--- src/rtl/fetch_pkg.sv ---
`default_nettype none
// ============================================================================
//  Module   : fetch_pkg
//  Purpose  : Shared types and constants for the instruction fetch slice.
//             Provides the fetch state encoding, the sequential PC step, the
//             default reset PC and the canonical NOP used for flushes.
//  Ports    : none (package)
//  Revision : 1.0  initial release
// ============================================================================
package fetch_pkg;

    // Output-register occupancy. HALT is only reachable when the
    // out-of-range fetch check is compiled in.
    typedef enum logic [1:0] {
        EMPTY = 2'd0,
        FULL  = 2'd1,
        HALT  = 2'd2
    } fetch_state_e;

    localparam int unsigned  PC_STEP          = 4;
    localparam logic [31:0]  DEFAULT_RESET_PC = 32'h0000_0000;

    // addi x0, x0, 0
    localparam logic [31:0]  INSTR_NOP        = 32'h0000_0013;

endpackage : fetch_pkg
`default_nettype wire

--- src/rtl/fetch_pc_reg.sv ---
`default_nettype none
// ============================================================================
//  Module   : fetch_pc_reg
//  Purpose  : Program counter register. Resets to RESET_PC, loads a redirect
//             target with the byte offset forced to zero, or steps to the
//             next sequential word. Arithmetic wraps modulo 2^PC_WIDTH.
//  Ports    : clk        - clock
//             rst        - synchronous active-high reset
//             incr_i     - advance pc by one word
//             load_i     - load load_pc_i (has priority over incr_i)
//             load_pc_i  - redirect target, bits [1:0] ignored
//             pc_o       - current pc
//  Revision : 1.0  initial release
// ============================================================================
module fetch_pc_reg
    import fetch_pkg::*;
#(
    parameter int unsigned           PC_WIDTH = 32,
    parameter logic [PC_WIDTH-1:0]   RESET_PC = PC_WIDTH'(DEFAULT_RESET_PC)
) (
    input  logic                clk,
    input  logic                rst,
    input  logic                incr_i,
    input  logic                load_i,
    input  logic [PC_WIDTH-1:0] load_pc_i,
    output logic [PC_WIDTH-1:0] pc_o
);

    logic [PC_WIDTH-1:0] pc_q;
    logic [PC_WIDTH-1:0] pc_d;

    always_comb begin
        pc_d = pc_q;
        if (load_i) begin
            pc_d = {load_pc_i[PC_WIDTH-1:2], 2'b00};
        end else if (incr_i) begin
            pc_d = pc_q + PC_WIDTH'(PC_STEP);
        end
    end

    always_ff @(posedge clk) begin
        if (rst) begin
            pc_q <= {RESET_PC[PC_WIDTH-1:2], 2'b00};
        end else begin
            pc_q <= pc_d;
        end
    end

    assign pc_o = pc_q;

endmodule : fetch_pc_reg
`default_nettype wire

--- src/rtl/instr_fetch.sv ---
`default_nettype none
// ============================================================================
//  Module   : instr_fetch
//  Purpose  : Instruction fetch unit. Addresses an asynchronous word ROM from
//             the pc register, captures the returned instruction together with
//             its pc into a one-entry valid/ready output register, absorbs
//             decode back-pressure and handles redirects (1 bubble).
//  Config   : FETCH_RANGE_CHECK_EN - when defined, a fetch from a pc beyond
//             the ROM halts the unit and raises fault until a redirect.
//             When undefined, upper pc bits are ignored (ROM aliases) and
//             fault is tied low.
//  Ports    : clk, rst                 - clock, synchronous active-high reset
//             rom_addr / rom_instr     - ROM word address / read data
//             redirect_valid/_pc       - load a new pc (top priority)
//             out_valid/ready/instr/pc - output handshake to decode
//             fault                    - out-of-range fetch halt
//  Revision : 1.0  initial release
// ============================================================================
module instr_fetch
    import fetch_pkg::*;
#(
    parameter int unsigned           DATA_WIDTH = 32,
    parameter int unsigned           ADDR_WIDTH = 11,
    parameter int unsigned           PC_WIDTH   = 32,
    parameter logic [PC_WIDTH-1:0]   RESET_PC   = PC_WIDTH'(DEFAULT_RESET_PC)
) (
    input  logic                  clk,
    input  logic                  rst,
    output logic [ADDR_WIDTH-1:0] rom_addr,
    input  logic [DATA_WIDTH-1:0] rom_instr,
    input  logic                  redirect_valid,
    input  logic [PC_WIDTH-1:0]   redirect_pc,
    output logic                  out_valid,
    input  logic                  out_ready,
    output logic [DATA_WIDTH-1:0] out_instr,
    output logic [PC_WIDTH-1:0]   out_pc,
    output logic                  fault
);

    fetch_state_e          state_q;
    logic                  out_valid_q;
    logic [DATA_WIDTH-1:0] out_instr_q;
    logic [PC_WIDTH-1:0]   out_pc_q;

    logic [PC_WIDTH-1:0]   w_pc;
    logic                  w_load;
    logic                  w_pc_oob;
    logic                  w_fetch;
    logic                  w_trap;

    // The output slot can take a new word when it is empty or being drained
    // this cycle. HALT never loads; only a redirect or reset leaves it.
    assign w_load  = !redirect_valid &&
                     ((state_q == EMPTY) || ((state_q == FULL) && out_ready));
    assign w_fetch = w_load && !w_pc_oob;
    assign w_trap  = w_load &&  w_pc_oob;

`ifdef FETCH_RANGE_CHECK_EN
    generate
        if (PC_WIDTH > ADDR_WIDTH + 2) begin : g_range_chk
            assign w_pc_oob = |w_pc[PC_WIDTH-1:ADDR_WIDTH+2];
        end else begin : g_range_full
            assign w_pc_oob = 1'b0;
        end
    endgenerate
    assign fault = (state_q == HALT);
`else
    assign w_pc_oob = 1'b0;
    assign fault    = 1'b0;
`endif

    fetch_pc_reg #(
        .PC_WIDTH (PC_WIDTH),
        .RESET_PC (RESET_PC)
    ) u_pc_reg (
        .clk       (clk),
        .rst       (rst),
        .incr_i    (w_fetch),
        .load_i    (redirect_valid),
        .load_pc_i (redirect_pc),
        .pc_o      (w_pc)
    );

    // ROM address comes straight off the pc register: no input-to-output path.
    assign rom_addr = w_pc[ADDR_WIDTH+1:2];

    // Redirect wins over everything except reset. A word sitting in the slot
    // with out_ready high during a redirect was already taken by decode, so
    // dropping out_valid here loses nothing.
    always_ff @(posedge clk) begin
        if (rst) begin
            state_q     <= EMPTY;
            out_valid_q <= 1'b0;
            out_instr_q <= '0;
            out_pc_q    <= '0;
        end else if (redirect_valid) begin
            state_q     <= EMPTY;
            out_valid_q <= 1'b0;
        end else if (w_fetch) begin
            state_q     <= FULL;
            out_valid_q <= 1'b1;
            out_instr_q <= rom_instr;
            out_pc_q    <= w_pc;
        end else if (w_trap) begin
            state_q     <= HALT;
            out_valid_q <= 1'b0;
        end
    end

    assign out_valid = out_valid_q;
    assign out_instr = out_instr_q;
    assign out_pc    = out_pc_q;

endmodule : instr_fetch
`default_nettype wire
--- config.mk ---
export PLATFORM = asap7
export DESIGN_NAME = instr_fetch
export DESIGN_NICKNAME = d
export VERILOG_FILES = /design/src/rtl/fetch_pkg.sv /design/src/rtl/fetch_pc_reg.sv /design/src/rtl/instr_fetch.sv
export SDC_FILE = /design/constraint.sdc
export NUM_CORES = 1
export LEC_CHECK = 0
export ABC_AREA = 1
export BUFFER_PORTS_ARGS = -buffer_cell BUFx4_ASAP7_75t_R
export CAP_MARGIN = 20
export CORE_ASPECT_RATIO = 1.1
export CORE_MARGIN = 1.2
export CORE_UTILIZATION = 50
export CORNER = TC
export CTS_CLUSTER_SIZE = 14
export DETAILED_ROUTE_END_ITERATION = 10
export GPL_ROUTABILITY_DRIVEN = 0
export HOLD_SLACK_MARGIN = 3.0
export PLACE_DENSITY = 0.77
export SETUP_SLACK_MARGIN = 10.0
export SYNTH_ARGS = -nofsm -noshare
export SYNTH_HDL_FRONTEND = slang
export SYNTH_SLANG_ARGS = --single-unit
--- constraint.sdc ---
# times in ps, capacitances in fF
create_clock -name clk -period 317 [get_ports clk]
set_input_delay 47.55 -clock clk [delete_from_list [all_inputs] [get_ports clk]]
set_output_delay 47.55 -clock clk [all_outputs]
set_load 0.5 [all_outputs]
==> reports/summary.md, run 1 <==
In the routed design, unresolved DRC markers number 0. After synthesis, the cell types taking the most area are DFFHQNx1 38%, OA21x2 14%, INVx1 7.1%. The total global routing overflow is 0, and the global routing usage summed across all routing layers is 9.45%. The run gives 145 as the number of top-level pins. The count of buffers added on input and output ports is 139. For the placed standard-cell area, the log shows 85.6 um2.

The commonest cells after synthesis are 115 x INVx1, 95 x OA21x2, 93 x DFFHQNx1. The run finished with clean final reports. Once layout is done, the placed cells without fillers occupy 87.8 um2. Area of the mapped netlist: 71.0 um2.

Once detail routing completed, the nets flagged for antenna violations numbered 0. The final critical path takes up 91.1% of the cycle. The pre-CTS worst setup slack is 31.9 ps. The maximum fanout along the worst path is 7, and the share of post-route cells with drive strength above 1 is 44.0%. At the worst endpoint, the required time is 371 ps.

IR analysis of the VDD net gives a maximum drop of 5.58 mV. The multi-input logic area is 34.9 um2, and the total power density per cell area is 9110 nW/um2. Entering global routing, the biggest net connects 39 pins.

The critical path is of the flop to flop type. The HPWL after detailed placement is 1200 um. The number of gates resized after CTS was 0. The clock reaches the later pin of the worst-skew pair after 66 ps. The tools report the number of H-tree levels as 3. The synthesis warning total is 1.

The parity-gate share of the synthesized area counting xor and xnor cells was 0%; the routed wire length per instance was 1.95 um. Floorplan die width: 13.8 um. The tools report the final net count as 785. For the via total after detailed routing, the log shows 5,399. After detailed placement, the design holds a cell count of 796. For the hold violation count in the final report, the log shows 0. The most area-hungry cell type in the Yosys netlist was DFFHQNx1.

Data arrives at the worst endpoint at 343 ps. Path depth of the worst reg2reg path: 8. The first TritonRoute pass finished after 4 iterations. TritonCTS built the clock tree.

Compared with the post-synthesis result, the final layout area differs by 23.6%. Counting every instance in the synthesized netlist gives 601. Setup total negative slack on the finished layout was measured at 0 ps.

Buffers inserted to repair hold after CTS numbered 0. INVx1 is the most common cell in the netlist. Between clock sinks in the finished design, the worst skew comes to 4.42 ps. The tools report the number of global-route vias before repair as 5,248. The synthesized netlist devotes 20.0% of its cell area to simple gates. The post-synthesis average cell area works out to 0.118 um2.

The max-slew violation count was 0. The die covers 205 um2. The destination of the critical timing path was u_pc_reg.pc_o[18]. The post-CTS clock slew at the launch and capture registers of the worst setup and hold paths is 28 ps, and the area share of the largest cell type after synthesis is 38.2%. After detailed routing, the number of vias per cell comes to 6.66. The total area inside the core boundary comes to 137 um2.

For this design, the sink count on the clock tree is 93. The clock passes through at most 2 buffers. The logs give 722 for the number of filler cells placed in the layout and 28 ps for the worst setup slack for register-to-register paths. The main combinational cell family by area after synthesis is compound AO/OA/AOI/OAI gates. For the final standard cell count with taps included and fillers excluded, the log shows 811.

In this run the worst setup path begins at u_pc_reg.pc_o[2]. Among all flip-flop cells after synthesis, the most frequent one is DFFHQNx1. The timing-limited maximum frequency was 3460 MHz; the initial core utilization was 51.8%. After layout, the minimum clock period comes to 289 ps. The number of antenna diodes in the final layout is 0. The number of clock buffers added by TritonCTS is 9. The startpoint identified for the worst register-to-register timing path is u_pc_reg.pc_o[2]. Synthesis inferred 93 register bits.

The worst min-delay path startpoint is redirect_pc[16]. The total area of sequential cells is 27.1 um2. Measured against its own limit, the worst slew margin works out to 65.8%. The first routing iteration left 106 violations. For the number of setup violations in the final report, the log shows 0. For the total wirelength of the detailed-routed design, the log shows 1580 um.

The first global-routing pass estimated 2550 um of wire. The master cell of the clock root buffer was BUFx4. The die outline height is 14.9 um. The tool flagged a number of max-cap violations equal to 0. Once the clock tree was built, the setup fixing pass inserted 0 buffers.

Sequential elements use 38.2% of the synthesized area. Post-synthesis compound-gate area fraction: 29.2%. Arithmetic-cell share of the synthesized area counting full adders, half adders and majority gates: 0%.

For this design the static power due to leakage is 79.8 nW. The worst setup path is captured at a flop. The least setup slack across all paths after layout came out at 28.3 ps. Setup repair after global routing left no endpoint under its margin. For this run, asynchronously set or reset flops after synthesis account for 0%. The min-delay analysis places its worst path in the category primary input to flop.

At the pin with the least slew margin, the transition time is 109 ps. Endpoint of the most critical register-to-register path: u_pc_reg.pc_o[18]. STA classifies the critical path startpoint as a flop.

The count of different cell masters after synthesis came out at 29. After floorplanning, the core was divided into 45 placement rows.
==> area by class of cell <==
cell class | instances | area share, %
Inverter | 117 | 5.90
Timing Repair Buffer | 152 | 17.8
Multi-Input combinational cell | 341 | 39.8
Sequential cell | 93 | 30.9
Tie cell | 3 | 0.150
Clock inverter | 1 | 0.0831
Tap cell | 90 | 2.99
Clock buffer | 14 | 2.39
==> per-layer routing <==
layer / part of all wire (%) / global-route usage, % / vias to the layer above / wire, um
M2: 39 / 21.4 / 2861 / 615
M6: 0 / 0 / 0 / 0
M5: 4.8 / 3.64 / 2 / 76
M3: 46 / 18.0 / 310 / 734
M4: 9.9 / 3.17 / 78 / 157
M1: - / - / 2148 / -
M7: 0 / 0 / - / 0
==> stage by stage <==
stage,total power [mW],util [%],hold WS [ps]
detailed placement,0.567,62.4,53.7
global route,0.821,64.0,3.27
global placement,0.565,62.4,52.8
floorplan,0.504,-,51.4
finish,0.800,64.0,7.77
CTS,0.804,64.0,6.44
==> worst min path at each step <==
| stage | end | cells after the start |
|---|---|---|
| after floorplan | out_pc[26] | 1 |
| after global placement | out_pc[26] | 1 |
| after detailed placement | out_pc[26] | 1 |
| after CTS | out_instr[24] | 2 |
| after global routing | out_instr[9] | 2 |
| final | u_pc_reg.pc_o[16] | 3 |
==> logic make-up (layout without fill, tap and decap cells) <==
kind of cell,count (synthesis),after routing
simple gates,153,153
buf+inv,166,284
other cells,1,3
compound gates,188,188
flops,93,93
==> layout by cell type, fill, tap and decap left out, drive strengths merged <==
cell / Yosys / routed
NAND2: 42 / 42
INV: 117 / 118
BUF: 49 / 166
TIELO: 1 / 3
OA211: 19 / 19
NOR2: 45 / 45
OAI21: 5 / 5
DFFHQN: 93 / 93
AO32: 2 / 2
AND2: 18 / 18
AO221: 1 / 1
OR4: 1 / 1
AOI221: 2 / 2
OR2: 3 / 3
AOI22: 8 / 8
OA21: 95 / 95
AND3: 33 / 33
NOR3: 2 / 2
OR3: 8 / 8
AOI21: 31 / 31
AO22: 10 / 10
AO21: 15 / 15
NAND3: 1 / 1
==> state kept, by name (all words and copies together), names as in the netlist <==
name           cells
out_valid          1
out_instr         32
u_pc_reg.pc_o     30
out_pc            30
==> critical path: stages (launching register included) <==
cell,delay (ps)
DFFHQNx1,73
NOR2x2,27
NAND2x2,33
NOR2x2,30
NAND2x2,24
NOR2x2,23
AND2x4,25
AO21x1,25
NOR2x2,12
==> power by group <==
part	switching [mW]	total [mW]	internal, mW	leakage [nW]
logic	0.0707	0.168	0.0972	55.9
registers	0.0132	0.384	0.371	21.0
clock network	0.118	0.247	0.130	2.92
total	0.202	0.800	0.598	79.8
No activity file was read; power rests on OpenSTA's default activity.
==> run 2: changes to the inputs <==
==> constraint.sdc (replaced) <==
# times in ps, capacitances in fF
create_clock -name clk -period 328 [get_ports clk]
set_input_delay 49.2 -clock clk [delete_from_list [all_inputs] [get_ports clk]]
set_output_delay 49.2 -clock clk [all_outputs]
set_load 0.5 [all_outputs]
==> run 2 against run 1 <==
- via count rose by 0.80%
- largest power group unchanged
- critical path depth did not move
- final area fell by 0.53%
- total power is 7.0% lower
- clock skew rose by 0.33 ps
- largest cell class unchanged
- final cell count increased by 0.12%
- first-iteration DRC count decreased by 32%
- global-route usage grew 0.056 points
==> reports/summary.md, run 2 (synthesis gave the netlist of run 1 again) <==
The tools report the count of inserted antenna diode cells as 0 (unchanged). Leaving out fill and tap cells, the most frequent cell in the layout is BUFx4. The share of post-route cells with drive strength above 1 works out to 44.0% (+0.078 points). The die outline height is 14.9 um (unchanged), and the wire length on M2 is 623 um (+1.3%). The run gives 742 (+2.8%) as the number of filler cells placed in the layout.

The placed standard-cell area came out at 85.5 um2 (-0.10%). The worst setup path is launched from a flop. The number of H-tree levels is 3 (unchanged). The cell count after placement is 797 (+0.13%).

The logs give 2 (unchanged) for the maximum count of clock buffers along a single path and 3450 MHz (-0.27%) for the timing-limited maximum frequency. The run gives 0 (unchanged) as the max-slew violation count. STA classifies the critical path endpoint as a flop. The run gives 145 (unchanged) as the number of top-level pins. The routed wire length per instance was 1.96 um (+0.38%); the setup fix buffers added after clock tree synthesis was 0 (unchanged). The half-perimeter wire length after detailed placement was 1200 um (+0.55%).

The number of buffers created by CTS was 9 (unchanged). The pre-CTS worst setup slack is 40.8 ps (+8.88 ps), and the detailed-route vias per instance is 6.70 (+0.67%). For the least setup slack across all paths after layout, the log shows 38.5 ps (+10.2 ps). The logs give 64.7% (-1.2 points) for the relative max-transition margin and 731 um (-0.41%) for the M3 routed wirelength. The logs give 0 (unchanged) for the total global routing overflow and 93 (unchanged) for the total clock sinks.

The run gives 0 (unchanged) as the hold violation count in the final report. The maximum fanout along the worst path came out at 7 (unchanged). The final net count was 786 (+0.13%). The floorplan die width works out to 13.8 um (unchanged). The post-layout minimum cycle time was 290 ps (+0.794 ps); the maximum number of pins on one net before global-route repair was 36 (-7.7%). The slew at the pin with the worst max-slew slack is 113 ps (+3.70 ps), and the total negative slack for setup checks is 0 ps (unchanged).

The worst-case vdd ir drop is 5.66 mV (+1.4%). The total area of sequential cells is 27.1 um2 (unchanged). Finished layout cell area: 87.3 um2 (-0.53%). The number of routed nets with antenna violations came out at 0 (unchanged). The run gives 63.7% (-0.34 points) as the final standard cell utilization of the core. The path class of the lowest-slack min-delay path was primary input to flop.

The via total after detailed routing is 5,442 (+0.80%), and the post-route clock period utilization is 88.3% (-2.8 points). The tools report the routed wire length on M4 as 161 um (+2.5%). The number of resized instances in the post-cts repair step came out at 0 (unchanged). The run finished with clean final reports.

For the number of DRC markers after the initial detailed-route iteration, the log shows 72 (-32%). The post-CTS clock slew at the launch and capture registers of the worst setup and hold paths is 28 ps (about the same), and the wire length of the first global-routing pass is 2560 um (+0.24%). The library cells used most frequently in the layout, excluding fill and tap cells, are 148 x BUFx4, 113 x INVx1, 95 x OA21x2, 93 x DFFHQNx1. Length of the first detailed-routing pass in iterations: 2 (-2).

The global routing usage summed across all routing layers was 9.51% (+0.056 points); the post-synthesis to final-layout area growth was 23.0%. Static leakage: 78.9 nW (-1.2%). The initial core utilization is 51.8% (unchanged), and the number of port buffers is 139 (unchanged). The core region area is 137 um2 (unchanged), and the number of global-route vias before repair is 5,173 (-1.4%).

The post-route DRC violation count is 0 (unchanged), and the number of setup violations in the final report is 0 (unchanged). The run gives 0 (unchanged) as the count of hold-fix buffers inserted at cts. The run gives 34.9 um2 (unchanged) as the multi-input logic area. Number of flip-flops under the largest register name: 32 (unchanged). The total power density per cell area came out at 8520 nW/um2 (-6.5%).

TritonCTS built the clock tree. The total wirelength of the detailed-routed design is 1590 um (+0.51%), and the count of maximum capacitance violations is 0 (unchanged). Master cell of the clock root buffer: BUFx4. The kind of critical path is flop to flop. The data required time of the worst path was 382 ps (+10 ps); the data arrival time of the worst path was 343 ps (about the same). The die area was 205 um2 (unchanged). The clock latency on the worst-skew pair came out at 66 ps (about the same).

The logs give 4.75 ps (+0.330 ps) for the clock tree skew after final layout and 45 (unchanged) for the number of cell rows. The final standard cell count with taps included and fillers excluded is 812 (+0.12%). Setup repair after global routing left no endpoint under its margin.
run 2: cell types whose count changed in the layout (fill, tap and decap cells not counted), sizes merged:
cell	change
INV	+1
run 2: worst max-delay path, cell delays in order (launching register included):
cell      delay, ps
DFFHQNx1         74
NOR2x2           28
NAND2x2          33
NOR2x2           30
NAND2x2          24
NOR2x2           23
AND2x4           24
AO21x1           25
NOR2x2           12
run 2: area by class of cell:
| class | count | area share [%] |
|---|---|---|
| clock buffers | 13 | 1.85 |
| clock inverters | 2 | 0.200 |
| inverters | 117 | 5.93 |
| multi-input cells | 341 | 40.0 |
| flip-flops and latches | 93 | 31.1 |
| well taps | 90 | 3.01 |
| tie cells | 3 | 0.150 |
| repair buffers | 153 | 17.8 |
run 2: routing by layer:
layer	track usage [%]	up-vias	part of all wire [%]
M1	-	2150	-
M2	22.2	2866	39
M3	18.0	348	46
M4	2.50	78	10
M5	3.66	0	4.8
M6	0	0	0
M7	0	-	0
run 2: worst paths after layout:
| path | start | to | slack (ps) | cells after the start |
|---|---|---|---|---|
| max | u_pc_reg.pc_o[2] | u_pc_reg.pc_o[18] | 38 | 8 |
| min | rom_instr[17] | out_instr[17] | 10 | 2 |
| max reg2reg | u_pc_reg.pc_o[2] | u_pc_reg.pc_o[18] | 38 | 8 |
| min reg2reg | out_pc[26] | out_pc[26] | 52 | 1 |
run 2: where the power goes:
group	switching, mW	internal (mW)
logic	0.0683	0.0936
clock network	0.116	0.0946
registers	0.0126	0.359
total	0.196	0.547
run 2: through the flow:
stage / power (mW) / hold slack (ps)
after floorplan: 0.487 / 51.4
after global placement: 0.545 / 52.9
after detailed placement: 0.548 / 53.2
after CTS: 0.746 / 8.04
after global routing: 0.763 / 5.90
final: 0.743 / 10.2
==> run 3: changes to the inputs <==
--- a/config.mk
+++ b/config.mk
@@ -17,6 +17,7 @@
 export GPL_ROUTABILITY_DRIVEN = 0
 export HOLD_SLACK_MARGIN = 3.0
 export PLACE_DENSITY = 0.77
+export REMOVE_ABC_BUFFERS = 1
 export SETUP_SLACK_MARGIN = 10.0
 export SYNTH_ARGS = -nofsm -noshare
 export SYNTH_HDL_FRONTEND = slang
==> run 3 against run 2 <==
- via count decreased by 0.15%
- clock skew decreased by 0.26 ps
- highest routed layer unchanged
- sequential share of layout area decreased by 0.098 points
- core utilization increased by 0.20 points
- register-to-register slack improved by 2 ps
- worst hold slack got worse by 1.9 ps
==> reports/summary.md, run 3 (synthesis gave the netlist of run 1 again) <==
The flow ran to the end, and the final reports show no timing, DRC or antenna violations. The final standard cell count with taps included and fillers excluded is 812 (unchanged), and the multi-input logic area is 34.9 um2 (unchanged). The switching share of total power was 25.2% (-1.2 points). The die outline height works out to 14.9 um (unchanged). The half-perimeter wire length after detailed placement came out at 1140 um (-5.7%). The number of flip-flops under the largest register name was 32 (unchanged). The total power density per cell area works out to 8720 nW/um2 (+2.4%). Share of post-route cells with drive strength above 1: 44.0% (unchanged).

The type of origin of the critical path was a flop. Leaving out fill and tap cells, the most frequent cells in the layout are 148 x BUFx4, 113 x INVx1, 95 x OA21x2, 93 x DFFHQNx1. The setup fix buffers added after clock tree synthesis was 0 (unchanged); the data required time of the worst path was 384 ps (+2 ps).

The total area of sequential cells came out at 27.1 um2 (unchanged). Net switching power of the design: 193 uW (-1.9%). The root buffer cell chosen for the clock tree is BUFx4. The area growth from synthesis to layout is 23.4%.

The number of port buffers was 139 (unchanged). The logs give 66 ps (about the same) for the clock latency on the worst-skew pair and 85.5 um2 (about the same) for the placed standard-cell area. The most common cell after layout, fill and taps aside is BUFx4.

The cell count after placement is 796 (-0.13%). The initial core utilization is 51.8% (unchanged). Number of DRC markers after the initial detailed-route iteration: 97 (+35%). The hold violation count in the final report came out at 0 (unchanged).

The wire length of the first global-routing pass is 2460 um (-3.8%), and the data arrival time of the worst path is 343 ps (about the same). The final net count was 785 (-0.13%). The floorplan die width was 13.8 um (unchanged); the number of resized instances in the post-cts repair step was 0 (unchanged). The count of maximum capacitance violations is 0 (unchanged), and the post-route clock period utilization is 87.7% (-0.54 points). The slew at the pin with the worst max-slew slack was 172 ps (+59.4 ps); the number of cell rows was 45 (unchanged). The number of routed nets with antenna violations came out at 0 (unchanged).

The M3 routed wirelength was 705 um (-3.6%); the maximum fanout along the worst path was 7 (unchanged). The tools report the portion of total power attributed to the clock network as 30.2% (+1.9 points). The global routing usage summed across all routing layers is 9.13% (-0.38 points). TritonCTS built the clock tree. The maximum count of clock buffers along a single path was 2 (unchanged).

The total wirelength of the detailed-routed design is 1540 um (-3.1%), and the number of filler cells placed in the layout is 747 (+0.67%). The post-layout minimum cycle time came out at 288 ps (-1.77 ps). STA classifies the critical path endpoint as a flop. The worst-case vdd ir drop is 5.46 mV (-3.4%).

The tools report the number of buffers created by CTS as 9 (unchanged). The path class of the lowest-slack min-delay path was primary input to flop. The run gives 79.3 nW (+0.55%) as the static leakage. The kind of critical path was flop to flop. The internal portion of total power is 571 uW (+4.4%).

For the timing-limited maximum frequency, the log shows 3480 MHz (+0.61%). The run gives 205 um2 (unchanged) as the die area. Routed wire length on M4: 156 um (-3.1%). The relative max-transition margin is 46.1% (-19 points), and the total global routing overflow is 0 (unchanged). The length of the first detailed-routing pass in iterations is 4 (+2), and the max-slew violation count is 0 (unchanged). The tools report the wire length on M2 as 614 um (-1.4%). The portion of total power attributed to combinational logic is 21.1% (-0.7 points). The tools report the post-route DRC violation count as 0 (unchanged).

The final standard cell utilization of the core was 63.9% (+0.20 points); the post-CTS clock slew at the launch and capture registers of the worst setup and hold paths was 29 ps (about the same). The via total after detailed routing was 5,434 (-0.15%); the number of setup violations in the final report was 0 (unchanged). The logs give 0 (unchanged) for the count of inserted antenna diode cells and 4.49 ps (-0.262 ps) for the clock tree skew after final layout. The run gives 93 (unchanged) as the total clock sinks.

The maximum number of pins on one net before global-route repair is 69 (+92%), and the detailed-route vias per instance is 6.69 (-0.15%). The number of top-level pins is 145 (unchanged), and the final hold slack is 8.32 ps (-1.87 ps). For the finished layout cell area, the log shows 87.6 um2 (+0.32%). For the number of H-tree levels, the log shows 3 (unchanged). The number of global-route vias before repair came out at 5,046 (-2.5%).

The core region area is 137 um2 (unchanged), and the count of hold-fix buffers inserted at cts is 0 (unchanged). The share of total power in sequential cells was 48.7% (-1.2 points). Setup repair after global routing left no endpoint under its margin. The routed wire length per instance is 1.90 um (-3.1%).
-- run 3: cell types whose count changed in the layout (fill, tap and decap cells not counted) --
cell / before / now
BUFx10: 0 / 2
BUFx3: 12 / 10
INVx5: 1 / 0
BUFx6f: 2 / 3
-- run 3: critical path, stage by stage, from the launching register on --
cell and delay, ps:
DFFHQNx1 73, NOR2x2 27, NAND2x2 33, NOR2x2 30, NAND2x2 24, NOR2x2 23, AND2x4 25, AO21x1 25
NOR2x2 11
-- run 3: layer usage --
metal | global-route usage, % | vias to the layer above | part of all wire (%)
M7 | 0 | - | 0
M6 | 0 | 0 | 0
M5 | 3.35 | 0 | 4.2
M4 | 2.60 | 73 | 10
M3 | 17.3 | 336 | 46
M2 | 21.3 | 2876 | 40
M1 | - | 2149 | -
-- run 3: power by group through the flow --
| stage | registers (mW) | logic, mW | clock network, mW |
|---|---|---|---|
| after global placement | 0.385 | 0.160 | 0 |
| after detailed placement | 0.385 | 0.162 | 0 |
| after global routing | 0.373 | 0.170 | 0.243 |
| final | 0.372 | 0.161 | 0.230 |
| after floorplan | 0.384 | 0.0917 | 0 |
| after CTS | 0.372 | 0.163 | 0.234 |
-- run 3: final timing paths --
check | slack [ps] | startpoint | end | depth (start not counted)
hold / removal | 8 | rom_instr[10] | out_instr[10] | 2
hold reg to reg | 52 | out_pc[26] | out_pc[26] | 1
setup / recovery | 40 | u_pc_reg.pc_o[2] | u_pc_reg.pc_o[18] | 8
setup reg to reg | 40 | u_pc_reg.pc_o[2] | u_pc_reg.pc_o[18] | 8
-- run 3: through the flow --
step / TNS (ps) / setup WS, ps / power (mW)
after global placement: 0 / 45.9 / 0.545
after global routing: 0 / 28.1 / 0.785
after CTS: 0 / 42.4 / 0.768
after detailed placement: 0 / 41.6 / 0.547
after floorplan: -10175 / -212 / 0.476
final: 0 / 40.2 / 0.763
-- run 3: layout make-up --
class	count	share of cell area, %
multi-input cells	341	39.9
flip-flops and latches	93	31.0
repair buffers	152	17.7
inverters	117	5.91
well taps	90	3.00
clock buffers	15	2.31
tie cells	3	0.150
clock inverters	1	0.0833
